<file path="src/rtl/alu_cond_unit_if.sv">
// alu_cond_unit_if: flags writeback, pending-op and condition query signals of alu_cond_unit.
interface alu_cond_unit_if #(parameter int PW = 2);
  logic          set_issue;
  logic          flags_valid;
  logic [3:0]    flags_in;
  logic          cond_req_valid;
  logic          cond_req_ready;
  logic [3:0]    cond_code;
  logic          cond_rsp_valid;
  logic          cond_rsp_pass;
  logic [3:0]    flags_q;
  logic [PW-1:0] pending_cnt;
  logic          err_sticky;
  modport master (
    output set_issue, flags_valid, flags_in, cond_req_valid, cond_code,
    input  cond_req_ready, cond_rsp_valid, cond_rsp_pass, flags_q, pending_cnt, err_sticky
  );
  modport slave (
    input  set_issue, flags_valid, flags_in, cond_req_valid, cond_code,
    output cond_req_ready, cond_rsp_valid, cond_rsp_pass, flags_q, pending_cnt, err_sticky
  );
endinterface

</file>
<file path="src/rtl/alu_cond_unit.sv">
// alu_cond_unit: {N,Z,C,V} flags register, in-flight flag-op counter and stalled condition queries.
// Define COND_BYPASS_EN to answer straight from flags_in when the last pending writeback lands.
module alu_cond_unit #(
  parameter int PEND_MAX = 3,
  parameter int PW       = $clog2(PEND_MAX + 1)
) (
  input logic          clk,
  input logic          rst_n,
  alu_cond_unit_if.slave bus
);
  typedef enum logic [1:0] {IDLE, WAIT, RESP} state_t;
  localparam logic [PW-1:0] MAX = PW'(PEND_MAX);
  state_t        state_q, state_d;
  logic [3:0]    code_q, code_d;
  logic          pass_q, pass_d;
  logic [3:0]    flg_q, flg_d;
  logic [PW-1:0] cnt_q, cnt_d;
  logic          err_q, err_d;
  logic          inc, dec;
  // Odd codes are the inverse of the even code below them.
  function automatic logic eval(input logic [3:0] cc, input logic [3:0] f);
    logic [7:0] t;
    t = {1'b1, ~f[2] & (f[3] == f[0]), f[3] == f[0], f[1] & ~f[2], f[0], f[3], f[1], f[2]};
    return t[cc[3:1]] ^ cc[0];
  endfunction
  assign inc   = bus.set_issue & ~bus.flags_valid;
  assign dec   = bus.flags_valid & ~bus.set_issue;
  assign cnt_d = inc && cnt_q != MAX ? cnt_q + PW'(1) : dec && cnt_q != '0 ? cnt_q - PW'(1) : cnt_q;
  assign err_d = err_q | (inc && cnt_q == MAX) | (dec && cnt_q == '0);
  assign flg_d = bus.flags_valid ? bus.flags_in : flg_q;
  always_comb begin
    state_d = state_q;
    code_d  = code_q;
    pass_d  = pass_q;
    case (state_q)
      IDLE: if (bus.cond_req_valid) begin
        code_d  = bus.cond_code;
        state_d = WAIT;
      end
      WAIT: if (cnt_q == '0) begin
        pass_d  = eval(code_q, flg_q);
        state_d = RESP;
      end
`ifdef COND_BYPASS_EN
      else if (cnt_q == PW'(1) && bus.flags_valid && !bus.set_issue) begin
        pass_d  = eval(code_q, bus.flags_in);
        state_d = RESP;
      end
`else
`endif
      RESP: state_d = IDLE;
      default: state_d = IDLE;
    endcase
  end
  always_ff @(posedge clk or negedge rst_n)
    if (!rst_n) begin
      state_q <= IDLE;
      code_q  <= '0;
      pass_q  <= 1'b0;
      flg_q   <= '0;
      cnt_q   <= '0;
      err_q   <= 1'b0;
    end else begin
      state_q <= state_d;
      code_q  <= code_d;
      pass_q  <= pass_d;
      flg_q   <= flg_d;
      cnt_q   <= cnt_d;
      err_q   <= err_d;
    end
  assign bus.cond_req_ready = state_q == IDLE;
  assign bus.cond_rsp_valid = state_q == RESP;
  assign bus.cond_rsp_pass  = pass_q;
  assign bus.flags_q        = flg_q;
  assign bus.pending_cnt    = cnt_q;
  assign bus.err_sticky     = err_q;
endmodule
</file>
<file path="src/flat_wrapper.sv">
// flat-port wrapper written by rule: the top's interface ports become plain ports
module alu_cond_unit_flat 
#(
  parameter int PEND_MAX = 3,
  parameter int PW       = $clog2(PEND_MAX + 1)
)
  (clk, rst_n, bus_set_issue, bus_flags_valid, bus_flags_in, bus_cond_req_valid, bus_cond_code, bus_cond_req_ready, bus_cond_rsp_valid, bus_cond_rsp_pass, bus_flags_q, bus_pending_cnt, bus_err_sticky);
  alu_cond_unit_if #(.PW(PW)) bus_i ();
  input logic clk;
  input logic rst_n;
  input wire logic [$bits(bus_i.set_issue)-1:0] bus_set_issue;
  input wire logic [$bits(bus_i.flags_valid)-1:0] bus_flags_valid;
  input wire logic [$bits(bus_i.flags_in)-1:0] bus_flags_in;
  input wire logic [$bits(bus_i.cond_req_valid)-1:0] bus_cond_req_valid;
  input wire logic [$bits(bus_i.cond_code)-1:0] bus_cond_code;
  output wire logic [$bits(bus_i.cond_req_ready)-1:0] bus_cond_req_ready;
  output wire logic [$bits(bus_i.cond_rsp_valid)-1:0] bus_cond_rsp_valid;
  output wire logic [$bits(bus_i.cond_rsp_pass)-1:0] bus_cond_rsp_pass;
  output wire logic [$bits(bus_i.flags_q)-1:0] bus_flags_q;
  output wire logic [$bits(bus_i.pending_cnt)-1:0] bus_pending_cnt;
  output wire logic [$bits(bus_i.err_sticky)-1:0] bus_err_sticky;
  assign bus_i.set_issue = bus_set_issue;
  assign bus_i.flags_valid = bus_flags_valid;
  assign bus_i.flags_in = bus_flags_in;
  assign bus_i.cond_req_valid = bus_cond_req_valid;
  assign bus_i.cond_code = bus_cond_code;
  assign bus_cond_req_ready = bus_i.cond_req_ready;
  assign bus_cond_rsp_valid = bus_i.cond_rsp_valid;
  assign bus_cond_rsp_pass = bus_i.cond_rsp_pass;
  assign bus_flags_q = bus_i.flags_q;
  assign bus_pending_cnt = bus_i.pending_cnt;
  assign bus_err_sticky = bus_i.err_sticky;
  alu_cond_unit #(.PEND_MAX(PEND_MAX), .PW(PW)) u_core (.clk(clk), .rst_n(rst_n), .bus(bus_i));
endmodule
</file>
<file path="config.mk">
export PLATFORM = ihp-sg13g2
export DESIGN_NAME = alu_cond_unit_flat
export DESIGN_NICKNAME = d
export VERILOG_FILES = /design/src/rtl/alu_cond_unit_if.sv /design/src/rtl/alu_cond_unit.sv /design/src/flat_wrapper.sv
export SDC_FILE = /design/constraint.sdc
export NUM_CORES = 1
export LEC_CHECK = 0
export ABC_AREA = 1
export BUFFER_PORTS_ARGS = -buffer_cell sg13g2_buf_1
export CORE_AREA = 20 20 83 86
export DETAILED_ROUTE_END_ITERATION = 8
export DIE_AREA = 0 0 103 106
export PLACE_DENSITY = 0.52
export SLEW_MARGIN = 10
export SYNTH_ARGS = -nofsm -noshare
export SYNTH_HDL_FRONTEND = slang
export SYNTH_SLANG_ARGS = --single-unit
</file>
<file path="constraint.sdc">
create_clock -name clk -period 0.85 [get_ports clk]
set_input_delay 0 -clock clk [delete_from_list [all_inputs] [get_ports clk]]
set_output_delay 0 -clock clk [all_outputs]
set_load 0.02 [all_outputs]
</file>
# --- Yosys cells after proc, flatten, opt, wreduce, memory -nomap -nowiden ---
# Index checks and enable logic that the tools add are counted.
word_totals:
  regBits: 14
  input_bits: 13
  out_inout_bits: 10
  wordCells: 44
classes:
  n_addsub: 2
  magnitude_cmp: 1
  eq_ne: 7
  n_mux: 7
  bitwise_logic: 10
  reduce_logical: 11
ops:
  columns: ["op", "count"]
  rows:
  - ["2-to-1 mux 2 bit", 4]
  - ["AND reduction 2 bit", 3]
  - ["bitwise AND 1 bit", 4]
  - ["== test 2 bit (second input constant)", 2]
  - ["logical AND 1 bit", 4]
  - ["zero test 2 bit", 2]
  - ["< comparator 3 x 4 -> 1 bit (second input constant)", 1]
  - ["!= test 2 bit (second input constant)", 2]
  - ["one-hot mux 2 bit (2 select lines)", 1]
  - ["nonzero test 2 bit", 2]
  - ["binary-select mux 1 bit (select 3 bit)", 1]
  - ["NOT 1 bit", 3]
  - ["adder 2 x 1 -> 2 bit (second input constant)", 1]
  - ["== test 2 x 1 -> 1 bit (second input constant)", 1]
  - ["!= test 2 x 1 -> 1 bit (second input constant)", 1]
  - ["bitwise OR 1 bit", 2]
  - ["subtractor 2 x 1 -> 2 bit (second input constant)", 1]
  - ["== test 1 bit", 1]
  - ["2-to-1 mux 1 bit", 1]
  - ["bitwise XOR 1 bit", 1]

# --- Depth between registers and ports, before layout ---
# Gate-level depths: netlist (run 1).
logic_depth:
  depth_word: 5
  mapped_depth: 9
  mapped_depth_nobuf: 9

# --- Least setup slack after synthesis (run 1) ---
# No wires, ideal clock.
synth_path:
  path_kind: "register -> register"
  startpoint: "reg u_core.flg_q[3] (netlist: u_core.bus.flags_q[3])"
  endpoint: "reg u_core.pass_q (netlist: u_core.bus.cond_rsp_pass)"
  setup_time_ns: 0.117
  arrival_time_ns: 0.672
  required_ns: 0.733
  setup_slack_ns: 0.061
  stages_incl_launch_ff: 8
  path_buffers: 0
  synth_period_minus_slack_ns: 0.789
  path_cell_list: "dfrbpq_1 -> xor2_1 -> nand3_1 -> nand2_2 -> nand2_1 -> nand2_1 -> nand3_1 -> nand2_1"
synth_between:
  elab_chain_len: 5
synth_rtl:
  columns: ["item", "line_no", "text"]
  rows:
  - ["start, declared", "alu_cond_unit.sv:16", "logic [3:0] flg_q, flg_d;"]
  - ["start signal, assigned", "alu_cond_unit.sv:67", "flg_q <= flg_d;"]
  - ["== test 1 bit", "alu_cond_unit.sv:23", "t = {1'b1, ~f[2] & (f[3] == f[0]), f[3] == f[0], f[1] & ~f[2], f[0], f[3], f[1], f[2]};"]
  - ["bitwise AND 1 bit", "alu_cond_unit.sv:23", null]
  - ["binary-select mux 1 bit (select 3 bit) (*)", "alu_cond_unit.sv:24", "return t[cc[3:1]] ^ cc[0];"]
  - ["2-to-1 mux 1 bit (implied by the code) (*)", "alu_cond_unit.sv:24", null]
  - ["bitwise XOR 1 bit (*)", "alu_cond_unit.sv:24", null]
  - ["end signal, assigned", "alu_cond_unit.sv:66", "pass_q <= pass_d;"]
  - ["end, declared", "alu_cond_unit.sv:15", "logic pass_q, pass_d;"]
# Every way passes the cells marked *; elsewhere a longest branch is shown, timed or not. The select of a mux whose other input is x is not followed.
# A chain may end at the register's enable or synchronous reset.

# --- Final worst setup path (run 1) ---
layout_path:
  startpoint: "reg u_core.code_q[2]"
  endpoint: "reg u_core.pass_q (netlist: u_core.bus.cond_rsp_pass)"
layout_between:
  elab_chain_len: 3
layout_rtl:
  columns: ["item", "line_no", "text"]
  rows:
  - ["start, declared", "alu_cond_unit.sv:14", "logic [3:0] code_q, code_d;"]
  - ["start signal, assigned", "alu_cond_unit.sv:65", "code_q <= code_d;"]
  - ["binary-select mux 1 bit (select 3 bit)", "alu_cond_unit.sv:24", null]
  - ["2-to-1 mux 1 bit (implied by the code)", "alu_cond_unit.sv:24", null]
  - ["bitwise XOR 1 bit", "alu_cond_unit.sv:24", null]
# Every way passes these cells. The select of a mux whose other input is x is not followed.

==> metrics.txt, run 1 <==
port bufs=22; initial antenna violation count=0; Fmax=roughly 1300 MHz; syn_nets=83; Num CTS Buffers=3; Slew @ Worst Pin=~0.22 ns; I/O Pins=23; Worst Hold Class=input port to register; CTS tree=built; vias in the first global route=roughly 590; YS warnings=1; FP Rows=16; final setup violation count=0; peak supply drop=about 7700 uV; Die W=~100 microns; clk slew on worst S/H paths=~0.08 ns; htree depth=1; area of the core=~0.0038 sq mm; clk_skew=0.001243 ns; Crit. End Element=register; CP Launch Type=register; drt via density=around 5.2; Hold Violations, Final=0; share of post-route cells with drive strength above 1=about a quarter; Max-Cap Viols=0; unrepaired setup endpoints after global routing=yes; required time worst endpoint=0.91 ns; Fin Setup TNS=0 ns; most common cell in the synthesized netlist=dfrbpq_1; root buffer cell=buf_2; PwrDens=around 1400 mW/mm^2; Yosys top cell area share=a little under three fifths; simple-gate area share of the yosys netlist=between 20% and 30%; All-Layer GR Usage=3.217%; largest family of logic cells by synthesized area=simple AND/OR/NAND/NOR gates; Synth-to-Final Area Change=28.82%; Leakage=140.5 nW; post-synthesis compound-gate area fraction=roughly 6.8%; global-route wire length before repair=3657 microns; hpwl dp=1876 microns; status=finished clean; non-filler instance count after layout=roughly 110; gpl congestion=0.4903; Post-route DRC=0; final wirelength=approximately 2400 microns; Netlist cell types=18; Power, Total=about 0.0022 W; Synth area leaders=dfrbpq_1 (56%), mux2_1 (7.4%), nand2_1 (5.3%); critical setup path kind=register to register; n_taps=0; mapped cell area=~0.0012 sq mm; clock period minus worst slack=between 0.7 and 0.8 ns; Synth Register Bits=14; Antenna Cells=0; Place WS=0.04157 ns; worst skew pair latency=~0.17 ns; final-stage net count=between 100 and 150; leading area contributor after synthesis=dfrbpq_1; CTS Sinks=14; Final ANT Viol Nets=0; Vias=~550; pins over their fanout limit=0; post-synthesis mux area share=7.353%; ys flop type=dfrbpq_1; Final Cycle Share=92.73%; clock buffer depth=2; total grt overflow=0; worst-path fanout max=4; crit path DAT=0.85 ns; sequential share of the synthesized area=55.59%; Starting Density=approximately 33%; die footprint=approximately 0.011 sq mm; Chip Height=106 microns; Inst Count DP=93; Mapped Cells=70; wire per inst=22.79 microns; Synth Area per Inst=around 18 sq um; Post-synth top cells=dfrbpq_1 (14), nand2_1 (9), a21oi_1 (6), nor2_1 (6), nor2_2 (6); Slew Viols, Final=0; Iter 0 DRT Violations=34; largest net degree at the start of global routing=9; drt pass-1 iters=3; Worst slew margin=approximately nine tenths; final worst slack=between 0.06 and 0.07 ns; XOR/XNOR share of the synthesized area=approximately 2.4%
path summary, 6_finish.rpt:
check                      slack, ns  cells past startpoint                       startpoint                              endpoint
min reg2reg                     0.31                      2  u_core.bus.err_sticky$_DFF_PN0_       u_core.bus.err_sticky$_DFF_PN0_
min in group asynchronous       0.17                      1                            rst_n     u_core.bus.flags_q[0]$_DFFE_PN0P_
max                             0.06                      7     u_core.code_q[2]$_DFFE_PN0P_  u_core.bus.cond_rsp_pass$_DFFE_PN0P_
max reg2reg                     0.06                      7     u_core.code_q[2]$_DFFE_PN0P_  u_core.bus.cond_rsp_pass$_DFFE_PN0P_
max in group asynchronous       0.56                      2                            rst_n          u_core.code_q[0]$_DFFE_PN0P_
min                             0.03                      2                  bus_flags_in[0]     u_core.bus.flags_q[0]$_DFFE_PN0P_
metal layers:
| layer | vias up | global-route usage [%] | wire length, microns |
|---|---|---|---|
| Metal1 | 309 | - | - |
| Metal2 | 232 | 9.287 | 1470 |
| Metal3 | 6 | 4.345 | 905 |
| Metal4 | 0 | 0 | 17 |
| Metal5 | - | 0 | 0 |
cell type report:
cell class                 count  area (sq um)
inverter                       6         41.73
fill                         254          2185
sequential                    14         694.9
timing repair buffer          32         312.1
multi-input combinational     50         513.5
clock buffer                   3         27.22
worst max-delay path, stage by stage, from the launching register on:
cell and delay, ns:
dfrbpq_2 0.23, nand2_2 0.04, nor2_1 0.04, nor2_1 0.06, nand3_1 0.12, nand3_1 0.07, nand3_1 0.08, nand2_1 0.04
per-stage QoR:
stage                     instance area, sq um  util (%)  hold slack, ns
after global routing                      1589     42.12         0.01673
after floorplan                           1234         -         0.09701
final                                     1589     42.12         0.02593
after global placement                    1417     37.55          0.1779
after CTS                                 1493     39.57      0.00008109
after detailed placement                  1417     37.55          0.1794
flip-flops by register name, indices dropped and copies added, names as in the netlist:
register,flops
u_core.bus.flags_q,4
u_core.code_q,4
u_core.bus.pending_cnt,2
u_core.state_q,2
u_core.bus.cond_rsp_pass,1
u_core.bus.err_sticky,1
logic make-up (layout without fill, tap and decap cells):
family	count (synthesis)	count (layout)
and+or+nand+nor	34	34
DFF	14	14
AOI/OAI and AO/OA	9	9
buffers and inverters	6	41
muxes	5	5
xor gates and xnor gates	2	2
report_power, final:
part,internal [W],switching [W]
sequential,0.00119,0.000138
clock,0.0000712,0.000126
combinational,0.000304,0.000406
total,0.00156,0.000670
cell usage in the layout, fill, tap and decap left out:
cell type / n
dfrbpq_2: 5
dfrbpq_1: 9
xor2_1: 1
o21ai_1: 2
nor2b_1: 2
a22oi_1: 1
a21oi_1: 6
buf_2: 3
nor2_2: 6
nand3_1: 5
inv_4: 1
nand2_2: 6
nor2b_2: 1
inv_2: 2
nand2_1: 7
nor2_1: 6
xnor2_1: 1
mux2_1: 5
buf_1: 24
buf_8: 1
dlygate4sd3_1: 7
inv_1: 3
nand2b_1: 1
repair_timing:
item                       4_1_cts  5_1_grt
setup endpoints to repair        0        1
setup buffers                    0        2
hold endpoints to repair         3        4
hold buffers                     3        4
gates resized for setup          0        7
(Power assumes the default switching activity.)
==> run 2, diff against run 1 <==
Settings changed: ABC_AREA 1 to not set.
==> metrics.txt, run 2 <==
status=finished with violations (was finished clean); failing checks=setup timing; Max-Cap Viols=0 (unchanged); vias in the first global route=594 (was 593); Hold Violations, Final=0 (unchanged); die footprint=0.01092 sq mm (unchanged); PwrDens=1250 mW/mm^2 (was 1404 mW/mm^2); Final Cycle Share=106.4% (was 92.73%); YS warnings=1 (unchanged); Yosys top cell area share=54.70% (was 55.59%); CTS Sinks=14 (unchanged); wl on Metal2=1175 microns (was 1470 microns); Iter 0 DRT Violations=14 (was 34); highest-count cells in the layout ignoring fill and taps=buf_1 (33), dfrbpq_1 (10), mux2_1 (8), nor2b_1 (5), o21ai_1 (5) (was buf_1 (24), dfrbpq_1 (9), nand2_1 (7), dlygate4sd3_1 (7)); area of the core=0.003774 sq mm (unchanged); non-filler instance count after layout=105 (unchanged); Die W=103 microns (unchanged); Mapped Cells=65 (was 70); drt pass-1 iters=4 (was 3); most common cell in the synthesized netlist=dfrbpq_1 (unchanged); Chip Height=106 microns (unchanged); Synth-to-Final Area Change=28.51% (was 28.82%); htree depth=1 (unchanged); final-stage net count=119 (was 120); peak supply drop=7029 uV (was 7731 uV); crit path DAT=0.97 ns (was 0.85 ns); Crit. End Element=register (unchanged); Starting Density=33.22% (was 32.69%); clk slew on worst S/H paths=0.08 ns (about the same); ys flop type=dfrbpq_1 (unchanged); Fillers=236 (was 254); commonest non-fill, non-tap cell in the layout=buf_1 (unchanged); gpl congestion=0.4888 (was 0.4903); Num CTS Buffers=3 (unchanged); final core occ=42.69% (was 42.12%); total grt overflow=0 (unchanged); initial antenna violation count=0 (unchanged); Final ANT Viol Nets=0 (unchanged); global-route wire length before repair=3672 microns (was 3657 microns); Vias=565 (was 547); Inst Count DP=95 (was 93); CP Launch Type=register (unchanged); Post-route DRC=0 (unchanged); required time worst endpoint=0.91 ns (about the same); routed wl Metal3=1036 microns (was 905 microns); Slew Viols, Final=0 (unchanged); Synth Area per Inst=19.29 sq um (was 17.63 sq um); Synth area leaders=dfrbpq_1 (55%), mux2_1 (12%), nor2b_1 (4.3%) (was dfrbpq_1 (56%), mux2_1 (7.4%), nand2_1 (5.3%)); Metal4 WL post-DR=52 microns (was 17 microns); clk_skew=0.003205 ns (was 0.001243 ns); largest net degree at the start of global routing=9 (unchanged); Worst Hold Class=input port to register (unchanged); Antenna Cells=0 (unchanged); sequential share of the synthesized area=54.70% (was 55.59%); syn_nets=78 (was 83); drt via density=5.381 (was 5.210); Fmax=1106 MHz (was 1269 MHz); critical setup path kind=register to register (unchanged); worst skew pair latency=0.17 ns (about the same); share of post-route cells with drive strength above 1=14.29% (was 23.81%); FP Rows=16 (unchanged); All-Layer GR Usage=3.150% (was 3.217%); port bufs=22 (unchanged); mapped cell area=0.001254 sq mm (was 0.001234 sq mm); final setup violation count=1 (was 0); I/O Pins=23 (unchanged); leading area contributor after synthesis=dfrbpq_1 (unchanged); area of the multi-input gates=538.9 sq um (was 513.5 sq um); clock buffer depth=2 (unchanged); root buffer cell=buf_2 (unchanged); wire per inst=21.57 microns (was 22.79 microns); Power, Total=0.002014 W (was 0.002232 W); worst-path fanout max=4 (unchanged); hpwl dp=1860 microns (was 1876 microns); pins over their fanout limit=0 (unchanged); n_taps=0 (unchanged); Netlist cell types=20 (was 18); unrepaired setup endpoints after global routing=yes (unchanged); Slew @ Worst Pin=0.2077 ns (was 0.2157 ns); Post-synth top cells=dfrbpq_1 (14), mux2_1 (8), nor2b_1 (6) (was dfrbpq_1 (14), nand2_1 (9), a21oi_1 (6), nor2_1 (6), nor2_2 (6)); register area=693.1 sq um (was 694.9 sq um); Leakage=143.0 nW (was 140.5 nW); Worst slew margin=91.72% (was 91.40%); clock period minus worst slack=0.9041 ns (was 0.7882 ns); CTS tree=built (unchanged); Synth Register Bits=14 (unchanged); final worst slack=-0.05411 ns (was 0.06179 ns); final wirelength=2265 microns (was 2393 microns)
[run 2: cell count changes after synthesis, moves of 4 or more]
cell     change
nand2_1      -6
nor2_2       -5
nor3_1       +4
nor2b_1      +4
[run 2: cells by family (layout without fill, tap and decap cells)]
family	count (synthesis)	count (layout)	share of synthesized area (%)
DFF	14	14	54.70
AOI/OAI and AO/OA	10	10	7.378
and+or+nand+nor	25	25	19.39
buffers and inverters	5	45	2.605
xor gates and xnor gates	1	1	1.158
muxes	10	10	14.76
[run 2: final timing paths]
check                                               from                                   end  slack [ns]  depth (start not counted)
setup / recovery            u_core.code_q[1]$_DFFE_PN0P_  u_core.bus.cond_rsp_pass$_DFFE_PN0P_       -0.05                          5
hold / removal                          bus_cond_code[1]          u_core.code_q[1]$_DFFE_PN0P_       0.007                          2
setup reg to reg            u_core.code_q[1]$_DFFE_PN0P_  u_core.bus.cond_rsp_pass$_DFFE_PN0P_       -0.05                          5
hold reg to reg            u_core.state_q[1]$_DFFE_PN0P_         u_core.state_q[0]$_DFFE_PN0P_        0.29                          1
max in group asynchronous                          rst_n     u_core.bus.flags_q[2]$_DFFE_PN0P_        0.57                          2
min in group asynchronous                          rst_n          u_core.code_q[0]$_DFFE_PN0P_        0.16                          1
[run 2: worst max-delay path, stage by stage (launching register included)]
cell	delay [ns]
dfrbpq_2	0.22
mux2_2	0.18
a22oi_1	0.11
nand3_1	0.11
mux2_1	0.14
nand2_2	0.03
[run 2: layout make-up]
type | instances | area share, %
sequential | 14 | 43.02
multi-input combinational | 46 | 33.45
timing repair buffer | 37 | 19.93
clock buffer | 4 | 2.140
inverter | 4 | 1.464
[run 2: through the flow]
step	TNS, ns	hold WS, ns	instance area (sq um)	setup WS (ns)
2_1_floorplan	-0.009971	0.08092	1261	-0.009971
3_3_place_gp	0	0.1590	1493	0.003826
3_5_place_dp	-0.05112	0.1687	1493	-0.05112
4_1_cts	-0.07001	0.0005092	1559	-0.07001
5_1_grt	-0.1238	0.003954	1611	-0.1238
6_report	-0.05411	0.007287	1611	-0.05411
[run 2: per-layer routing]
layer   up-vias  GRT usage [%]  share of wire [%]
Metal1      318              -                  -
Metal2      237          7.954                 52
Metal3       10          5.069                 46
Metal4        0              0                2.3
Metal5        -              0                  0
[run 2: repair_timing]
action,in CTS,in global routing
pin swaps,2,2
setup buffers,2,0
endpoints found under the hold margin,1,3
resized for setup,0,1
setup endpoints to repair,1,2
hold buffers,1,3
[run 2: power breakdown]
part | internal (W) | switching [W]
registers | 0.00112 | 0.000105
logic | 0.000316 | 0.000260
clock network | 0.0000840 | 0.000124
